Note: the PDK is modified. The flow below ran on IHP SG13G2 with a modified .lib file, in which the cells' delays, pin capacitances and power were randomly rescaled. The results are therefore not those of the original IHP SG13G2. The other PDK files (.lef, .gds, wire RC) are unchanged.

==> config.mk <==
export PLATFORM = ihp-sg13g2
export DESIGN_NAME = uart_tx
export DESIGN_NICKNAME = d
export VERILOG_FILES = /design/src/rtl/uart_tx_pkg.sv /design/src/rtl/uart_baud_counter.sv /design/src/rtl/uart_tx.sv
export SDC_FILE = /design/constraint.sdc
export NUM_CORES = 1
export LEC_CHECK = 0
export CAP_MARGIN = 20
export CELL_PAD_IN_SITES_DETAIL_PLACEMENT = 2
export CELL_PAD_IN_SITES_GLOBAL_PLACEMENT = 2
export CORE_MARGIN = 25
export CORE_UTILIZATION = 40
export DETAILED_ROUTE_END_ITERATION = 6
export DONT_BUFFER_PORTS = 1
export LIB_FILES = /design/modified/sg13g2_stdcell_typ_1p20V_25C.lib
export PLACE_DENSITY = 0.79
export SLEW_MARGIN = 20
export SYNTH_ARGS = -nofsm -noshare
export SYNTH_HDL_FRONTEND = slang
export SYNTH_SLANG_ARGS = --single-unit
==> constraint.sdc <==
create_clock -name clk -period 1.1 [get_ports clk]
set_clock_uncertainty 0.15 [all_clocks]
set_input_delay 0.055 -clock clk [delete_from_list [all_inputs] [get_ports clk]]
set_output_delay 0.055 -clock clk [all_outputs]
set_load 0.02 [all_outputs]
==> src/rtl/uart_tx_pkg.sv <==
// Shared definitions for the serial transmitter: FSM state encoding and frame-length helper.
package uart_tx_pkg;

    typedef enum logic [2:0] {
        S_IDLE   = 3'd0,
        S_START  = 3'd1,
        S_DATA   = 3'd2,
        S_PARITY = 3'd3,
        S_STOP   = 3'd4
    } state_t;

    // Total clk cycles from start-bit entry to the end of the last stop bit.
    function automatic int frame_cycles(input int clks_per_bit, input int data_bits,
                                        input int parity_en, input int stop_bits);
        return (1 + data_bits + parity_en + stop_bits) * clks_per_bit;
    endfunction

endpackage

==> src/rtl/uart_baud_counter.sv <==
// Bit-time counter: counts 0..CLKS_PER_BIT-1 and flags the last cycle of each bit.
module uart_baud_counter #(
    parameter int CLKS_PER_BIT = 16
) (
    input  logic clk,
    input  logic rst,
    input  logic clr,
    output logic bit_done
);

    localparam int                CNT_W = $clog2(CLKS_PER_BIT);
    localparam logic [CNT_W-1:0]  LAST  = CNT_W'(CLKS_PER_BIT - 1);

    logic [CNT_W-1:0] r_count;

    assign bit_done = (r_count == LAST);

    always_ff @(posedge clk or posedge rst) begin
        if (rst) begin
            r_count <= '0;
        end else if (clr || bit_done) begin
            r_count <= '0;
        end else begin
            r_count <= r_count + 1'b1;
        end
    end

endmodule

==> src/rtl/uart_tx.sv <==
// Asynchronous serial transmitter: valid/ready word in, start/data/parity/stop frame out.
// Accept-to-start-bit latency is one cycle; tx_ready stays low for the whole frame.
module uart_tx
    import uart_tx_pkg::*;
#(
    parameter int CLKS_PER_BIT = 16,
    parameter int DATA_BITS    = 8,
    parameter int PARITY_EN    = 0,
    parameter int PARITY_ODD   = 0,
    parameter int STOP_BITS    = 1
) (
    input  logic                 clk,
    input  logic                 rst,
    input  logic [DATA_BITS-1:0] tx_data,
    input  logic                 tx_valid,
    output logic                 tx_ready,
    output logic                 tx,
    output logic                 busy
);

    localparam int               IDX_W    = $clog2(DATA_BITS);
    localparam logic [IDX_W-1:0] LAST_IDX = IDX_W'(DATA_BITS - 1);
    localparam logic             LAST_STOP = 1'(STOP_BITS - 1);

    generate
        if (CLKS_PER_BIT < 2 || DATA_BITS < 5 || DATA_BITS > 9 ||
            STOP_BITS < 1 || STOP_BITS > 2 ||
            PARITY_EN < 0 || PARITY_EN > 1 ||
            PARITY_ODD < 0 || PARITY_ODD > 1) begin : g_bad_params
            $error("uart_tx: illegal parameter combination");
        end
    endgenerate

    state_t               r_state;
    logic [DATA_BITS-1:0] r_shift;
    logic [IDX_W-1:0]     r_bit_idx;
    logic                 r_par;
    logic                 r_stop_cnt;
    logic                 w_accept;
    logic                 w_bit_done;

    assign w_accept = tx_valid && tx_ready;

    uart_baud_counter #(
        .CLKS_PER_BIT (CLKS_PER_BIT)
    ) u_baud (
        .clk      (clk),
        .rst      (rst),
        .clr      (w_accept),
        .bit_done (w_bit_done)
    );

    // The line value for the next bit is loaded on the same edge that ends the current
    // bit, so tx is always a flop output.
    always_ff @(posedge clk or posedge rst) begin
        if (rst) begin
            r_state    <= S_IDLE;
            r_shift    <= '0;
            r_bit_idx  <= '0;
            r_par      <= 1'b0;
            r_stop_cnt <= 1'b0;
            tx         <= 1'b1;
            tx_ready   <= 1'b1;
            busy       <= 1'b0;
        end else begin
            case (r_state)
                S_IDLE: begin
                    if (w_accept) begin
                        r_shift   <= tx_data;
                        r_par     <= (PARITY_ODD != 0);
                        r_bit_idx <= '0;
                        tx        <= 1'b0;
                        tx_ready  <= 1'b0;
                        busy      <= 1'b1;
                        r_state   <= S_START;
                    end
                end
                S_START: begin
                    if (w_bit_done) begin
                        tx      <= r_shift[0];
                        r_state <= S_DATA;
                    end
                end
                S_DATA: begin
                    if (w_bit_done) begin
                        r_par   <= r_par ^ r_shift[0];
                        r_shift <= r_shift >> 1;
                        if (r_bit_idx == LAST_IDX) begin
                            r_bit_idx  <= '0;
                            r_stop_cnt <= 1'b0;
                            if (PARITY_EN != 0) begin
                                tx      <= r_par ^ r_shift[0];
                                r_state <= S_PARITY;
                            end else begin
                                tx      <= 1'b1;
                                r_state <= S_STOP;
                            end
                        end else begin
                            r_bit_idx <= r_bit_idx + 1'b1;
                            tx        <= r_shift[1];
                        end
                    end
                end
                S_PARITY: begin
                    if (w_bit_done) begin
                        tx      <= 1'b1;
                        r_state <= S_STOP;
                    end
                end
                S_STOP: begin
                    if (w_bit_done) begin
                        if (r_stop_cnt == LAST_STOP) begin
                            r_stop_cnt <= 1'b0;
                            tx_ready   <= 1'b1;
                            busy       <= 1'b0;
                            r_state    <= S_IDLE;
                        end else begin
                            r_stop_cnt <= r_stop_cnt + 1'b1;
                        end
                    end
                end
                default: begin
                    tx       <= 1'b1;
                    tx_ready <= 1'b1;
                    busy     <= 1'b0;
                    r_state  <= S_IDLE;
                end
            endcase
        end
    end

endmodule

==> ihp-sg13g2_excerpts/config.mk <==
# From ihp-sg13g2/config.mk (excerpt)
# A value set with ?= is a default, which the design's own settings replace.
export DONT_USE_CELLS += \
sg13g2_lgcp_1 \
sg13g2_sighold \
sg13g2_slgcp_1 \
sg13g2_dfrbp_2
export CORE_MARGIN ?= 17.5
export PLACE_DENSITY ?= 0.65
export MIN_ROUTING_LAYER    ?= Metal2
export MAX_ROUTING_LAYER    ?= Metal5
==> ihp-sg13g2_excerpts/tech.lef <==
# From ihp-sg13g2/lef/sg13g2_tech.lef (excerpt)
LAYER Metal1
  TYPE ROUTING ;
  DIRECTION HORIZONTAL ;
  PITCH 0.42 ;
  WIDTH 0.16 ;
END Metal1
LAYER Metal2
  TYPE ROUTING ;
  DIRECTION VERTICAL ;
  PITCH 0.48 ;
  WIDTH 0.20 ;
END Metal2
LAYER Metal3
  TYPE ROUTING ;
  DIRECTION HORIZONTAL ;
  PITCH 0.42 ;
  WIDTH 0.20 ;
END Metal3
LAYER Metal4
  TYPE ROUTING ;
  DIRECTION VERTICAL ;
  PITCH 0.48 ;
  WIDTH 0.20 ;
END Metal4
LAYER Metal5
  TYPE ROUTING ;
  DIRECTION HORIZONTAL ;
  PITCH 0.42 ;
  WIDTH 0.20 ;
END Metal5
# From ihp-sg13g2/lef/sg13g2_stdcell.lef (excerpt)
SITE CoreSite
  CLASS CORE ;
  SIZE 0.48 BY 3.78 ;
END CoreSite
==> ihp-sg13g2_excerpts/setRC.tcl <==
# From ihp-sg13g2/setRC.tcl (excerpt)
# kohm/um and pF/um, for estimates until the routed wires are extracted.
set_layer_rc -layer Metal2 -resistance 2.53519E-03 -capacitance 1.69121E-04
set_layer_rc -layer Metal3 -resistance 1.54329E-03 -capacitance 1.82832E-04
set_layer_rc -layer Metal4 -resistance 6.31424E-04 -capacitance 1.66454E-04
set_layer_rc -layer Metal5 -resistance 6.84051E-04 -capacitance 8.57431E-05
set_wire_rc -signal -resistance 2.07259E-03 -capacitance 1.73072E-04
set_wire_rc -clock -resistance 2.48603E-03 -capacitance 1.44812E-04
==> ihp-sg13g2_excerpts/modified/cells.lib <==
/* modified .lib (not the original values) */
/* Excerpt of the modified library that the flow read. Cells: for some kinds of gate, the type with
   the most total area after synthesis of the first run. Some cells of the worst setup path after
   layout of the first run are included. Some of that path's arcs have their delay table, with only
   the index points near the path's slews and loads. Where several tables fit an arc's edges, the
   slowest sets its delay; tables that set no delay on this path are left out. Further tables are
   examples, with their first few index points only. Everything else is left out. */
/* /design/modified/sg13g2_stdcell_typ_1p20V_25C.lib (modified) */
library (sg13g2_stdcell_typ_1p20V_25C) {
  delay_model : table_lookup;
  capacitive_load_unit (1,pf);
  leakage_power_unit : "1pW";
  time_unit : "1ns";
  voltage_unit : "1V";
  nom_voltage : 1.2;
  power_lut_template (POWER_7x7ds1) {
    variable_1 : input_transition_time;
    variable_2 : total_output_net_capacitance;
  }
  lu_table_template (TIMING_DELAY_7x7ds1) {
    variable_1 : input_net_transition;
    variable_2 : total_output_net_capacitance;
  }
  power_lut_template (passive_POWER_7x1ds1) {
    variable_1 : input_transition_time;
  }
  cell (sg13g2_a221oi_1) {
    area : 14.5152;
    cell_leakage_power : 91.5565;
    pin (Y) {
      direction : "output";
      function : "!((A1*A2)+(B1*B2)+C1)";
      max_capacitance : 0.3;
      timing () {
        related_pin : "B1";
        timing_sense : negative_unate;
        timing_type : combinational;
        when : "(A1 * !A2 * B2 * !C1)";
        cell_rise (TIMING_DELAY_7x7ds1) {
          index_1 ("0.0186, 0.0966");
          index_2 ("0.001, 0.0234, 0.039");
          values ( \
            "0.0629875, 0.195513, 0.286299", \
            "0.0805893, 0.215127, 0.306307" \
          );
        }
      }
      internal_power () {
        related_pin : "C1";
        rise_power (POWER_7x7ds1) {
          index_1 ("0.0186, 0.0966, 0.174");
          index_2 ("0.001, 0.0234, 0.039");
          values ( \
            "0.00360437, 0.00390657, 0.00390758", \
            "0.00346579, 0.00367544, 0.00370889", \
            "0.00359597, 0.00368022, 0.00365133" \
          );
        }
      }
    }
    pin (A1) {
      direction : "input";
      capacitance : 0.00246224;
    }
    pin (A2) {
      direction : "input";
      capacitance : 0.00249205;
    }
    pin (B1) {
      direction : "input";
      capacitance : 0.00242736;
    }
    pin (B2) {
      direction : "input";
      capacitance : 0.00250709;
    }
    pin (C1) {
      direction : "input";
      capacitance : 0.0023704;
    }
  }
  cell (sg13g2_and4_1) {
    area : 14.5152;
    cell_leakage_power : 118.489;
    pin (X) {
      direction : "output";
      function : "(A*B*C*D)";
      max_capacitance : 0.3;
    }
    pin (A) {
      direction : "input";
      capacitance : 0.00215649;
    }
    pin (B) {
      direction : "input";
      capacitance : 0.00227117;
    }
    pin (C) {
      direction : "input";
      capacitance : 0.00226698;
    }
    pin (D) {
      direction : "input";
      capacitance : 0.00227423;
    }
  }
  cell (sg13g2_and4_2) {
    area : 16.3296;
    pin (X) {
      direction : "output";
      function : "(A*B*C*D)";
      max_capacitance : 0.6;
      timing () {
        related_pin : "B";
        timing_sense : positive_unate;
        timing_type : combinational;
        cell_rise (TIMING_DELAY_7x7ds1) {
          index_1 ("0.0186, 0.0966");
          index_2 ("0.001, 0.0468, 0.078");
          values ( \
            "0.180784, 0.296218, 0.351086", \
            "0.216659, 0.332018, 0.387401" \
          );
        }
      }
    }
    pin (A) {
      direction : "input";
      capacitance : 0.00216004;
    }
    pin (B) {
      direction : "input";
      capacitance : 0.00226825;
    }
    pin (C) {
      direction : "input";
      capacitance : 0.00226625;
    }
    pin (D) {
      direction : "input";
      capacitance : 0.00227236;
    }
  }
  cell (sg13g2_buf_1) {
    area : 7.2576;
    pin (X) {
      direction : "output";
      function : "A";
      max_capacitance : 0.3;
      timing () {
        related_pin : "A";
        timing_sense : positive_unate;
        timing_type : combinational;
        cell_rise (TIMING_DELAY_7x7ds1) {
          index_1 ("0.0186, 0.0966");
          index_2 ("0.001, 0.0234");
          values ( \
            "0.0487069, 0.113009", \
            "0.0813148, 0.146243" \
          );
        }
      }
    }
    pin (A) {
      direction : "input";
      capacitance : 0.00201442;
    }
  }
  cell (sg13g2_buf_4) {
    area : 14.5152;
    cell_leakage_power : 273.257;
    pin (X) {
      direction : "output";
      function : "A";
      max_capacitance : 1.2;
    }
    pin (A) {
      direction : "input";
      capacitance : 0.00329491;
    }
  }
  cell (sg13g2_dfrbpq_1) {
    area : 48.9888;
    cell_leakage_power : 367.572;
    pin (Q) {
      direction : "output";
      function : "IQ";
      max_capacitance : 0.3;
      timing () {
        related_pin : "CLK";
        timing_sense : non_unate;
        timing_type : rising_edge;
        cell_rise (TIMING_DELAY_7x7ds1) {
          index_1 ("0.0186, 0.0966, 0.174");
          index_2 ("0.001, 0.0234");
          values ( \
            "0.153186, 0.217125", \
            "0.190005, 0.254508", \
            "0.215161, 0.279545" \
          );
        }
      }
    }
    pin (CLK) {
      direction : "input";
      capacitance : 0.00296356;
      internal_power () {
        rise_power (passive_POWER_7x1ds1) {
          index_1 ("0.0186, 0.0966, 0.174");
          values ( \
            "0.0145818, 0.0140719, 0.0141067" \
          );
        }
      }
    }
    pin (D) {
      direction : "input";
      capacitance : 0.00151899;
    }
    pin (RESET_B) {
      direction : "input";
      capacitance : 0.00544273;
    }
    ff (IQ,IQN) {
      clear : "RESET_B'";
      clocked_on : "CLK";
      next_state : "D";
    }
  }
  cell (sg13g2_inv_1) {
    area : 5.4432;
    cell_leakage_power : 52.2927;
    pin (Y) {
      direction : "output";
      function : "!(A)";
      max_capacitance : 0.3;
      timing () {
        related_pin : "A";
        timing_sense : negative_unate;
        timing_type : combinational;
        cell_rise (TIMING_DELAY_7x7ds1) {
          index_1 ("0.0186, 0.0966");
          index_2 ("0.001, 0.0234, 0.039");
          values ( \
            "0.0217986, 0.0899907, 0.135825", \
            "0.0422234, 0.135022, 0.182683" \
          );
        }
      }
      internal_power () {
        related_pin : "A";
        rise_power (POWER_7x7ds1) {
          index_1 ("0.0186, 0.0966");
          index_2 ("0.001, 0.0234, 0.039");
          values ( \
            "0.00215609, 0.00277259, 0.00276412", \
            "0.00215545, 0.00242941, 0.00253826" \
          );
        }
      }
    }
    pin (A) {
      direction : "input";
      capacitance : 0.00318287;
    }
  }
  cell (sg13g2_mux2_1) {
    area : 18.144;
    cell_leakage_power : 169.974;
    pin (X) {
      direction : "output";
      function : "(!S*A0)+(S*A1)";
      max_capacitance : 0.3;
      timing () {
        related_pin : "A0";
        timing_sense : positive_unate;
        timing_type : combinational;
        cell_rise (TIMING_DELAY_7x7ds1) {
          index_1 ("0.0186, 0.0966, 0.174");
          index_2 ("0.001, 0.0234, 0.039");
          values ( \
            "0.0676534, 0.128128, 0.16614", \
            "0.0980647, 0.158824, 0.196918", \
            "0.118759, 0.180283, 0.2185" \
          );
        }
      }
    }
    pin (A0) {
      direction : "input";
      capacitance : 0.00266933;
    }
    pin (A1) {
      direction : "input";
      capacitance : 0.00276923;
    }
    pin (S) {
      direction : "input";
      capacitance : 0.0048483;
    }
  }
  cell (sg13g2_nand4_1) {
    area : 10.8864;
    cell_leakage_power : 82.4146;
    pin (Y) {
      direction : "output";
      function : "!(A*B*C*D)";
      max_capacitance : 0.3;
      timing () {
        related_pin : "C";
        timing_sense : negative_unate;
        timing_type : combinational;
        cell_fall (TIMING_DELAY_7x7ds1) {
          index_1 ("0.0186, 0.0966");
          index_2 ("0.001, 0.0234");
          values ( \
            "0.0522652, 0.169695", \
            "0.0691944, 0.189487" \
          );
        }
      }
    }
    pin (A) {
      direction : "input";
      capacitance : 0.00229682;
    }
    pin (B) {
      direction : "input";
      capacitance : 0.00240827;
    }
    pin (C) {
      direction : "input";
      capacitance : 0.00242326;
    }
    pin (D) {
      direction : "input";
      capacitance : 0.00239947;
    }
  }
  cell (sg13g2_nor3_1) {
    area : 9.072;
    cell_leakage_power : 54.1979;
    pin (Y) {
      direction : "output";
      function : "!(A+B+C)";
      max_capacitance : 0.3;
      timing () {
        related_pin : "A";
        timing_sense : negative_unate;
        timing_type : combinational;
        cell_rise (TIMING_DELAY_7x7ds1) {
          index_1 ("0.0186, 0.0966");
          index_2 ("0.001, 0.0234");
          values ( \
            "0.0560396, 0.201189", \
            "0.0747082, 0.221178" \
          );
        }
      }
    }
    pin (A) {
      direction : "input";
      capacitance : 0.00273999;
    }
    pin (B) {
      direction : "input";
      capacitance : 0.00275026;
    }
    pin (C) {
      direction : "input";
      capacitance : 0.00263787;
    }
  }
  cell (sg13g2_o21ai_1) {
    area : 9.072;
    cell_leakage_power : 106.378;
    pin (Y) {
      direction : "output";
      function : "!((A1+A2)*B1)";
      max_capacitance : 0.3;
      timing () {
        related_pin : "A1";
        timing_sense : negative_unate;
        timing_type : combinational;
        cell_rise (TIMING_DELAY_7x7ds1) {
          index_1 ("0.0186, 0.0966");
          index_2 ("0.001, 0.0234");
          values ( \
            "0.0494627, 0.165484", \
            "0.0705577, 0.189464" \
          );
        }
      }
    }
    pin (A1) {
      direction : "input";
      capacitance : 0.00333783;
    }
    pin (A2) {
      direction : "input";
      capacitance : 0.00330719;
    }
    pin (B1) {
      direction : "input";
      capacitance : 0.00317753;
    }
  }
  cell (sg13g2_or2_1) {
    area : 9.072;
    cell_leakage_power : 103.406;
    pin (X) {
      direction : "output";
      function : "(A+B)";
      max_capacitance : 0.3;
      timing () {
        related_pin : "A";
        timing_sense : positive_unate;
        timing_type : combinational;
        cell_rise (TIMING_DELAY_7x7ds1) {
          index_1 ("0.0186, 0.0966, 0.174");
          index_2 ("0.001, 0.0234");
          values ( \
            "0.0496027, 0.10766", \
            "0.0823068, 0.140825", \
            "0.103397, 0.16268" \
          );
        }
      }
    }
    pin (A) {
      direction : "input";
      capacitance : 0.00195031;
    }
    pin (B) {
      direction : "input";
      capacitance : 0.00181472;
    }
  }
  cell (sg13g2_xor2_1) {
    area : 14.5152;
    cell_leakage_power : 146.005;
    pin (X) {
      direction : "output";
      function : "(A^B)";
      max_capacitance : 0.3;
      timing () {
        related_pin : "A";
        timing_sense : non_unate;
        timing_type : combinational;
        cell_rise (TIMING_DELAY_7x7ds1) {
          index_1 ("0.0186, 0.0966");
          index_2 ("0.001, 0.0234");
          values ( \
            "0.0569644, 0.184947", \
            "0.0847194, 0.217054" \
          );
        }
      }
    }
    pin (A) {
      direction : "input";
      capacitance : 0.00465367;
    }
    pin (B) {
      direction : "input";
      capacitance : 0.00415984;
    }
  }
}
# results with the modified .lib
### Cells and area after synthesis of the first run, for the excerpt's cell types

Cells by type
* dfrbpq_1: count 21, area of all instances 1028.8 µm²
* a221oi_1: count 8, area of all instances 116.1 µm²
* inv_1: count 21, area of all instances 114.3 µm²
* nor3_1: count 11, area of all instances 99.8 µm²
* o21ai_1: count 9, area of all instances 81.6 µm²
* nand4_1: count 3, area of all instances 32.7 µm²
* buf_4: count 2, area of all instances 29.0 µm²
* xor2_1: count 2, area of all instances 29.0 µm²
* buf_1: count 3, area of all instances 21.8 µm²
* mux2_1: count 1, area of all instances 18.1 µm²
* and4_1: count 1, area of all instances 14.5 µm²
* or2_1: count 1, area of all instances 9.1 µm²
* other types (13): count 40, area of all instances 391.8 µm²
* all cells: count 123, area of all instances 1986.7 µm²

### Slew, load and delay along the final worst setup path of the first run

With extracted wires. A load is pins plus wire; the timer also models wire resistance, so a delay can differ from the table's value at that load.

* kind: register to register
* launch clock arrival: 0.1846 ns

Arc by arc
* dfrbpq_1: pins CLK -> Q, edges rise -> rise, input wire delay 0.0000 ns, input transition 0.0422 ns, output load 0.0212 pF, arc delay 0.2221 ns, output arrival 0.4066 ns
* and4_2: pins B -> X, edges rise -> rise, input wire delay 0.0003 ns, input transition 0.0916 ns, output load 0.0193 pF, arc delay 0.2603 ns, output arrival 0.6672 ns
* buf_1: pins A -> X, edges rise -> rise, input wire delay 0.0003 ns, input transition 0.0832 ns, output load 0.0042 pF, arc delay 0.0850 ns, output arrival 0.7525 ns
* nand4_1: pins C -> Y, edges rise -> fall, input wire delay 0.0000 ns, input transition 0.0286 ns, output load 0.0041 pF, arc delay 0.0709 ns, output arrival 0.8234 ns
* a221oi_1: pins B1 -> Y, edges fall -> rise, input wire delay 0.0000 ns, input transition 0.0630 ns, output load 0.0031 pF, arc delay 0.0856 ns, output arrival 0.9091 ns
* a21o_1: pins B1 -> X, edges rise -> rise, input wire delay 0.0000 ns, input transition 0.0712 ns, output load 0.0023 pF, arc delay 0.0526 ns, output arrival 0.9617 ns

* arrival: 0.9617 ns
* data required time: 1.0309 ns
* slack: 0.0692 ns

# results with the modified .lib
==> run_results.csv, run 1 <==
group,metric,value,unit
timing,tns,0,ps
timing,final-setup-viol-count,0,
grt,grt_antenna_before_repair,0,
route,initialDrtViolationCount,44,
setup_path,cp_slowest_stage_delay,260,ps
grt,grt.overflow.total,0,
route,vias,942,
timing,drv_slew,0,
synthesis,seq_area_frac_synth,51.8,%
synthesis,yosys.cell_types.count,25,
place,placement.io_buffers,0,
floorplanning,floorplan.tapcells,0,
floorplanning,fp-row-count,18,
clocking,clock_sink_count,21,
route,ant_nets,0,
clocking,clk_pin_slew,50,ps
clocking,h-tree-depth,2,
route,detail_route.vias_per_cell,6.24,
timing,timing_worst_slew_pin_value,191,ps
timing,hold_viol_final,4,
synthesis,synth.top_cells.by_area,"sg13g2_dfrbpq_1, sg13g2_a221oi_1, sg13g2_inv_1",
timing,grt_setup_unrepaired,"false",
route,metal3WireLength,1650,µm
route,route.detailed.drc,0,
route,firstDrtPassIters,4,
run,max_cap_viol_count,0,
synthesis,synthesis.yosys.warnings,1,
floorplanning,floorplan.die.height,120,µm
clocking,max-clock-path-buffers,2,
floorplanning,starting_utilization_of_the_core_area,42.0,%
setup_path,cp_data_required_time,1030,ps
setup_path,critical-path-slowest-cell,"sg13g2_and4_2",
setup_path,critPathCaptureType,"flop",
grt,grt_pass1_wl,6880,µm
final_layout,insertedDiodeCount,0,
grt,grt_pass1_vias,1025,
run_status,status,"complete, but fails checks",
final_layout,nNetsFinal,161,
setup_path,critical_path.n_buffers_inverters,1,
final_layout,layout-drive-gt1-share,7.28,%
synthesis,synth_largest_type_area_fraction,51.8,%
clocking,cts-buffers-inserted,5,
setup_path,worst_ep_arrival_time,960,ps
min_path,hp-class,"in -> async",
timing,clock.fmax,0.970,GHz
timing,drv_fanout,0,
place,gp_congestion,0.470,
timing,final.period_utilization,93.7,%
final_layout,finish.cell_count_without_fillers,151,
place,post-place-cells,132,
setup_path,cp_max_fo,5,
floorplanning,io_pins,14,
timing,timing.slew.headroom,92.4,%
grt,grt_start_max_net_pins,9,
run_status,violations,"negative hold slack",
place,detailed_place_hpwl,3190,µm
final_layout,signed_area_change_from_the_synthesized_netlist_to_the_final_layout,15.0,%
setup_path,worst_path_dominant_cell_family,"simple AND/OR/NAND/NOR gates",
synthesis,synth-main-ff-cell,"sg13g2_dfrbpq_1",
synthesis,synthTopCellsByCount,"sg13g2_dfrbpq_1, sg13g2_inv_1, sg13g2_nor2_1, sg13g2_nor3_1, sg13g2_o21ai_1",
pwr,power.density,1480,nW/µm²
setup_path,crit_type,"reg -> reg",
floorplanning,fp.dieW,120,µm
clocking,clk-insertion-delay-late,190,ps
floorplanning,floorplan.die_area,14500,µm²
synthesis,postSynthAreaPerCell,16.2,µm²
timing,period_minus_slack,1030,ps
clocking,root_buffer,"sg13g2_buf_4",
clocking,cts_tree,"built",
pwr,irDropWorstVdd,8.74,mV
grt,groute.usage.overall,4.41,%
timing,timing.hold.ws,-1.81,ps
synthesis,synth.ff_latch_count,21,
pwr,cellLeakagePower,121,nW
route,wl_metal4,34,µm
synthesis,mappedNetlistNets,134,
route,metal2_length,2490,µm
setup_path,startpoint_type,"flop",
setup_path,critical_path.cell_chain,"and4_2 -> buf_1 -> nand4_1 -> a221oi_1 -> a21o_1",
synthesis,synth_largest_area_cell,"sg13g2_dfrbpq_1",
floorplanning,fp.coreArea,4740,µm²
synthesis,synthesis.area,1990,µm²
route,drt-total-wl,4170,µm
route,route.detailed.wl_per_inst,27.6,µm
synthesis,syn_inst,123,
==> stage by stage <==
stage / hold WS (ps) / area (µm²) / power (mW) / setup slack [ps] / utilization [%]
after detailed placement: 5.67 / 2020 / 2.82 / 11.7 / 42.8
after global routing: 2.08 / 2280 / 3.55 / 1.76 / 48.2
after CTS: 11.4 / 2260 / 3.35 / 21.5 / 47.8
after global placement: -0.0392 / 2020 / 2.76 / 113 / 42.8
final: -1.81 / 2280 / 3.37 / 69.2 / 48.2
after floorplan: -4.36 / 1990 / 2.61 / 136 / -
==> state kept, by name, indices dropped and copies added, names as in the netlist <==
register        count
r_state             3
u_baud.r_count      4
tx                  1
r_shift             8
tx_ready            1
r_bit_idx           3
busy                1
==> area by class of cell <==
cell class | instances | area (µm²)
clock inverter | 3 | 16.3
inverter | 21 | 114
timing repair buffer | 26 | 279
fill | 315 | 2450
clock buffer | 5 | 72.6
sequential | 21 | 1030
multi-input combinational | 75 | 771
==> report_power, final <==
part,total (mW),switching (mW),internal [mW]
logic,0.762,0.366,0.396
clock network,0.497,0.186,0.310
registers,2.11,0.183,1.93
==> layout by cell type, fill, tap and decap left out <==
cell,count
sg13g2_inv_1,24
sg13g2_dfrbpq_1,20
sg13g2_buf_1,15
sg13g2_nor3_1,11
sg13g2_nor2_1,11
sg13g2_o21ai_1,9
sg13g2_dlygate4sd3_1,9
sg13g2_a221oi_1,8
sg13g2_a21oi_1,6
sg13g2_buf_4,6
sg13g2_nand2_1,4
sg13g2_nand4_1,3
sg13g2_nand2b_1,3
sg13g2_nor2b_1,3
sg13g2_a22oi_1,3
sg13g2_nand3_1,3
sg13g2_xor2_1,2
sg13g2_a21o_1,2
sg13g2_and3_1,1
sg13g2_and4_2,1
sg13g2_or2_1,1
sg13g2_nor3_2,1
sg13g2_nor4_2,1
sg13g2_xnor2_1,1
sg13g2_mux2_1,1
sg13g2_buf_2,1
sg13g2_dfrbpq_2,1
==> per-layer routing <==
layer	GRT usage [%]	share of wire, %	up-vias
Metal5	0	0	-
Metal4	0	0.81	0
Metal3	6.31	40	6
Metal2	12.0	60	438
Metal1	-	-	498
==> cell families (layout without fill, tap and decap cells) <==
family                    count (synthesis)  in the layout  synth area share, %
muxes                                     1              1                0.913
DFF                                      21             21                 51.8
buffers and inverters                    27             55                 9.50
AOI/OAI and AO/OA                        28             28                 15.6
xor gates and xnor gates                  3              3                 2.19
and+or+nand+nor                          43             43                 20.0
==> final timing paths <==
check                                   from                end  slack [ps]  depth (start not counted)
min in group clk           u_baud.r_count[0]  u_baud.r_count[0]         130                          1
setup reg to reg           u_baud.r_count[1]       r_bit_idx[2]          70                          5
max in group asynchronous                rst               busy         540                          2
setup / recovery           u_baud.r_count[1]       r_bit_idx[2]          70                          5
hold reg to reg            u_baud.r_count[0]  u_baud.r_count[0]         130                          1
hold / removal                           rst         r_shift[7]          -2                          1
==> worst register-to-register path, stage delays in order, from the launching register on <==
cell	delay, ps
sg13g2_dfrbpq_1	220
sg13g2_and4_2	260
sg13g2_buf_1	90
sg13g2_nand4_1	70
sg13g2_a221oi_1	90
sg13g2_a21o_1	50
==> repair_timing <==
action	in CTS	in global routing
pin swaps	0	1
setup buffers	0	2
hold buffers	9	0
setup endpoints to repair	1	7
gates resized for setup	1	2
hold endpoints to repair	15	0
Note: power is estimated with default switching activity, not from simulation.
==> run 2: changes to the inputs <==
Settings changed: GPL_TIMING_DRIVEN set to 0, HOLD_SLACK_MARGIN set to 0.12.
# results with the modified .lib
==> run_results.csv, run 2 (same netlist as run 1, synthesis figures left out) <==
group,metric,value,unit
grt,grt.overflow.total,0,
floorplanning,floorplan.die_area,14500,µm²
setup_path,worst_ep_arrival_time,990,ps
setup_path,cp_max_fo,8,
timing,final-setup-viol-count,0,
timing,final.period_utilization,96.2,%
timing,timing.slew.headroom,90.1,%
route,drt-total-wl,4150,µm
floorplanning,io_pins,14,
final_layout,signed_area_change_from_the_synthesized_netlist_to_the_final_layout,23.6,%
setup_path,critical_path.cell_chain,"and4_1 -> buf_8 -> buf_16 -> nand4_1 -> a221oi_1 -> a21o_1",
floorplanning,floorplan.tapcells,0,
route,detail_route.vias_per_cell,6.08,
final_layout,register_with_the_most_flip_flops,"r_shift",
timing,hold_viol_final,0,
timing,period_minus_slack,1060,ps
clocking,h-tree-depth,2,
final_layout,layout.cells.most_common,"sg13g2_inv_1",
grt,groute.usage.overall,4.41,%
setup_path,worst_path_dominant_cell_family,"simple AND/OR/NAND/NOR gates",
clocking,cts_tree,"built",
pwr,power.share.sequential,59.4,%
clocking,clk-insertion-delay-late,190,ps
timing,drv_fanout,0,
pwr,share_clk_of_total_power,14.3,%
final_layout,finish.cell_count_without_fillers,160,
timing,grt_setup_unrepaired,"true",
final_layout,top_regs,"r_shift x8, u_baud.r_count x4",
grt,grt_antenna_before_repair,0,
pwr,netSwitchingPower,0.743,mW
setup_path,cp_slowest_stage_delay,210,ps
clocking,clock_sink_count,21,
pwr,power.total,3.53,mW
setup_path,startpoint_type,"flop",
route,initialDrtViolationCount,41,
floorplanning,fp-row-count,18,
route,ant_nets,0,
pwr,power.density,1440,nW/µm²
place,gp_congestion,0.467,
final_layout,nNetsFinal,170,
floorplanning,floorplan.die.height,120,µm
run_status,status,"complete, no violations",
final_layout,layout-drive-gt1-share,13.8,%
route,route.detailed.drc,0,
clocking,root_buffer,"sg13g2_buf_4",
route,route.detailed.wl_per_inst,25.9,µm
final_layout,largest_register_ffs,8,
route,firstDrtPassIters,3,
clocking,max-clock-path-buffers,2,
final_layout,layout_common_cells,"sg13g2_inv_1, sg13g2_dfrbpq_1, sg13g2_buf_1",
route,vias,973,
timing,timing_worst_slew_pin_value,248,ps
floorplanning,fp.dieW,120,µm
clocking,cts-buffers-inserted,5,
place,detailed_place_hpwl,3040,µm
final_layout,insertedDiodeCount,0,
timing,clock.fmax,0.945,GHz
grt,grt_pass1_wl,6820,µm
clocking,clk_pin_slew,40,ps
place,post-place-cells,132,
floorplanning,fp.coreArea,4740,µm²
pwr,irDropWorstVdd,16.1,mV
timing,drv_slew,0,
grt,grt_pass1_vias,1068,
run,max_cap_viol_count,0,
setup_path,critical-path-slowest-cell,"sg13g2_and4_1",
place,placement.io_buffers,0,
pwr,cellLeakagePower,117,nW
setup_path,cp_data_required_time,1030,ps
min_path,hp-class,"reg -> reg",
pwr,p_int,2.79,mW
setup_path,critPathCaptureType,"flop",
setup_path,crit_type,"reg -> reg",
floorplanning,starting_utilization_of_the_core_area,42.0,%
pwr,sw_frac_of_total,21.0,%
grt,grt_start_max_net_pins,9,
pwr,p_comb_share,26.2,%
setup_path,critical_path.n_buffers_inverters,2,
[run 2: path summary, 6_finish.rpt]
| check | from | endpoint | cells after the start | slack, ps |
|---|---|---|---|---|
| min reg2reg | r_shift[2] | r_shift[1] | 2 | 130 |
| min | r_shift[2] | r_shift[1] | 2 | 130 |
| min in group asynchronous | rst | r_shift[7] | 3 | 420 |
| max in group asynchronous | rst | r_state[2] | 4 | 70 |
| max | u_baud.r_count[1] | r_bit_idx[2] | 6 | 40 |
| max reg2reg | u_baud.r_count[1] | r_bit_idx[2] | 6 | 40 |
[run 2: stage by stage]
stage               hold slack, ps  setup TNS, ps  setup slack, ps  cell area, µm²  util [%]
finish                         129              0             41.4            2450      51.8
global route                   146          -26.8            -18.9            2450      51.8
CTS                            132              0            0.406            2360      49.8
detailed placement            3.15           -914             -178            2050      43.3
global placement            -0.244              0             38.0            1990      42.0
floorplan                    -4.36              0              136            1990         -
[run 2: area by class of cell]
type | instances | area, µm²
fill | 301 | 2280
clock buffer | 5 | 72.6
inverter | 21 | 114
clock inverter | 3 | 16.3
multi-input combinational | 75 | 778
sequential | 21 | 1040
timing repair buffer | 29 | 354
buffer | 6 | 83.5
[run 2: per-layer routing]
layer | GRT usage, % | routed length (µm) | up-vias
Metal1 | - | - | 514
Metal2 | 11.6 | 2420 | 446
Metal3 | 6.41 | 1660 | 13
Metal4 | 0.264 | 63 | 0
Metal5 | 0 | 0 | -
[run 2: worst reg2reg max path, stage delays in order, from the launching register on]
cell	delay (ps)
sg13g2_dfrbpq_2	200
sg13g2_and4_1	210
sg13g2_buf_8	90
sg13g2_buf_16	70
sg13g2_nand4_1	70
sg13g2_a221oi_1	100
sg13g2_a21o_1	60
[run 2: timing repair]
action | CTS | global route
endpoints found under the setup margin | 10 | 7
gates cloned | 0 | 0
pin swaps | 3 | 2
hold endpoints to repair | 24 | 0
resized for setup | 8 | 9
setup buffers | 5 | 5
hold buffers | 10 | 0
[run 2: power by group through the flow]
stage                     sequential, mW  combinational (mW)  clock (mW)
after detailed placement            2.11               0.716           0
final                               2.10               0.926       0.505
after floorplan                     2.05               0.559           0
after global placement              2.08               0.644           0
after CTS                           2.10               0.807       0.509
after global routing                2.14                1.05       0.545
==> run 3: changes to the inputs <==
Settings changed: MAX_ROUTING_LAYER set to Metal4.
# results with the modified .lib
==> run_results.csv, run 3 (same netlist as run 1, synthesis figures left out) <==
group,metric,value,unit
run_status,status,"complete, no violations",
place,detailed_place_hpwl,3040,µm
setup_path,critical-path-slowest-cell,"sg13g2_and4_1",
run,max_cap_viol_count,0,
clocking,max-clock-path-buffers,2,
clocking,clk_pin_slew,50,ps
pwr,sw_frac_of_total,21.0,%
route,drt-total-wl,4150,µm
final_layout,layout.cells.most_common,"sg13g2_inv_1",
clocking,cts_tree,"built",
timing,final.period_utilization,96.6,%
grt,grt_start_max_net_pins,9,
setup_path,path_depth,6,
setup_path,critPathCaptureType,"flop",
setup_path,worstRegToRegCells,6,
setup_path,cp_max_fo,8,
route,vias,971,
timing,clock.fmax,0.941,GHz
grt,grt_pass1_wl,6820,µm
setup_path,regToRegStartpoint,"u_baud.r_count[1]",
final_layout,finish.cell_count_without_fillers,160,
min_path,holdPathEnd,"r_shift[1]",
setup_path,timing.reg2reg.setup_slack,40,ps
setup_path,crit_start,"u_baud.r_count[1]",
grt,grt_antenna_before_repair,0,
route,ant_nets,0,
setup_path,critical_path.cell_chain,"and4_1 -> buf_8 -> buf_16 -> nand4_1 -> a221oi_1 -> a21o_1",
setup_path,endpoint_of_the_worst_slack_reg_to_reg_timing_path,"r_bit_idx[2]",
pwr,power.share.sequential,59.5,%
setup_path,worst_path_dominant_cell_family,"simple AND/OR/NAND/NOR gates",
place,pre_cts_ws,-178,ps
pwr,irDropWorstVdd,16.1,mV
final_layout,fin_util,51.8,%
min_path,hp-class,"reg -> reg",
final_layout,nNetsFinal,170,
floorplanning,floorplan.die_area,14500,µm²
floorplanning,fp-row-count,18,
final_layout,final.fill_count,301,
clocking,root_buffer,"sg13g2_buf_4",
timing,final-setup-viol-count,0,
setup_path,critical_path.n_buffers_inverters,2,
place,placement.io_buffers,0,
floorplanning,fp.coreArea,4740,µm²
setup_path,cp_slowest_stage_delay,210,ps
setup_path,cp_data_required_time,1030,ps
place,gp_congestion,0.572,
timing,hold_viol_final,0,
pwr,netSwitchingPower,0.740,mW
pwr,p_int,2.79,mW
floorplanning,fp.dieW,120,µm
timing,tns,0,ps
pwr,share_clk_of_total_power,14.3,%
timing,period_minus_slack,1060,ps
pwr,power.density,1440,nW/µm²
final_layout,register_with_the_most_flip_flops,"r_shift",
grt,groute.usage.overall,6.12,%
floorplanning,io_pins,14,
pwr,p_comb_share,26.3,%
route,detail_route.vias_per_cell,6.07,
timing,grt_setup_unrepaired,"true",
clocking,clock_sink_count,21,
setup_path,startpoint_type,"flop",
floorplanning,floorplan.die.height,120,µm
min_path,holdCritStartpoint,"r_shift[2]",
timing,timing.final.ws_setup,37.0,ps
final_layout,signed_area_change_from_the_synthesized_netlist_to_the_final_layout,23.6,%
route,route.detailed.wl_per_inst,25.9,µm
final_layout,largest_register_ffs,8,
grt,grt.overflow.total,0,
min_path,hold_path_depth,2,
route,initialDrtViolationCount,44,
clocking,cts-buffers-inserted,5,
grt,grt_pass1_vias,1081,
floorplanning,floorplan.tapcells,0,
final_layout,insertedDiodeCount,0,
timing,timing.slew.headroom,90.1,%
pwr,cellLeakagePower,117,nW
timing,drv_slew,0,
final_layout,layout_common_cells,"sg13g2_inv_1, sg13g2_dfrbpq_1, sg13g2_buf_1",
timing,drv_fanout,0,
setup_path,crit_type,"reg -> reg",
floorplanning,starting_utilization_of_the_core_area,42.0,%
setup_path,worst_ep_arrival_time,990,ps
place,post-place-cells,132,
route,firstDrtPassIters,4,
final_layout,top_regs,"r_shift x8, u_baud.r_count x4",
clocking,h-tree-depth,2,
final_layout,layout-drive-gt1-share,13.8,%
timing,timing_worst_slew_pin_value,249,ps
clocking,clk-insertion-delay-late,190,ps
route,route.detailed.drc,0,
[run 3: cell counts in the layout (fill, tap and decap cells not counted)]
No cell type changed its count.
[run 3: per-stage QoR]
step / power (mW) / cell area, µm² / hold WS (ps)
after global routing: 3.73 / 2450 / 146
after detailed placement: 2.83 / 2050 / 3.15
after floorplan: 2.61 / 1990 / -4.36
final: 3.53 / 2450 / 131
after global placement: 2.73 / 1990 / -0.244
after CTS: 3.42 / 2360 / 132
[run 3: tightest hold or removal path, stage by stage, from the launching register on]
cell             delay, ps
sg13g2_dfrbpq_1        180
sg13g2_inv_1            30
sg13g2_a221oi_1         40
[run 3: area by class of cell]
type | count | area, µm² | share of cell area, %
buffer | 6 | 83.5 | 3.40
clock buffer | 5 | 72.6 | 2.96
clock inverter | 3 | 16.3 | 0.665
inverter | 21 | 114 | 4.66
multi-input combinational | 75 | 778 | 31.7
sequential | 21 | 1040 | 42.2
timing repair buffer | 29 | 354 | 14.4
[run 3: how the worst max path moves through the flow]
stage	to	slack [ps]
after global placement	r_shift[3]	40
after floorplan	r_bit_idx[0]	140
after global routing	r_bit_idx[2]	-20
final	r_bit_idx[2]	40
after detailed placement	r_shift[4]	-180
after CTS	r_bit_idx[2]	0.4
[run 3: routing by layer]
metal / up-vias / global-route usage [%] / wire (µm)
Metal5: - / - / 0
Metal4: 0 / 0.264 / 59
Metal2: 447 / 11.6 / 2390
Metal3: 10 / 6.44 / 1700
Metal1: 514 / - / -
[run 3: repair_timing]
action / CTS / global route
setup buffers: 5 / 5
hold buffers: 10 / 0
endpoints found under the hold margin: 24 / 0
endpoints found under the setup margin: 10 / 7
pin swaps: 3 / 2
gates resized for setup: 8 / 9
[run 3: power groups by stage]
| stage | sequential [mW] | combinational [mW] | clock (mW) |
|---|---|---|---|
| floorplan | 2.05 | 0.559 | 0 |
| global placement | 2.08 | 0.644 | 0 |
| detailed placement | 2.11 | 0.716 | 0 |
| CTS | 2.10 | 0.807 | 0.509 |
| global route | 2.14 | 1.05 | 0.543 |
| finish | 2.10 | 0.926 | 0.503 |
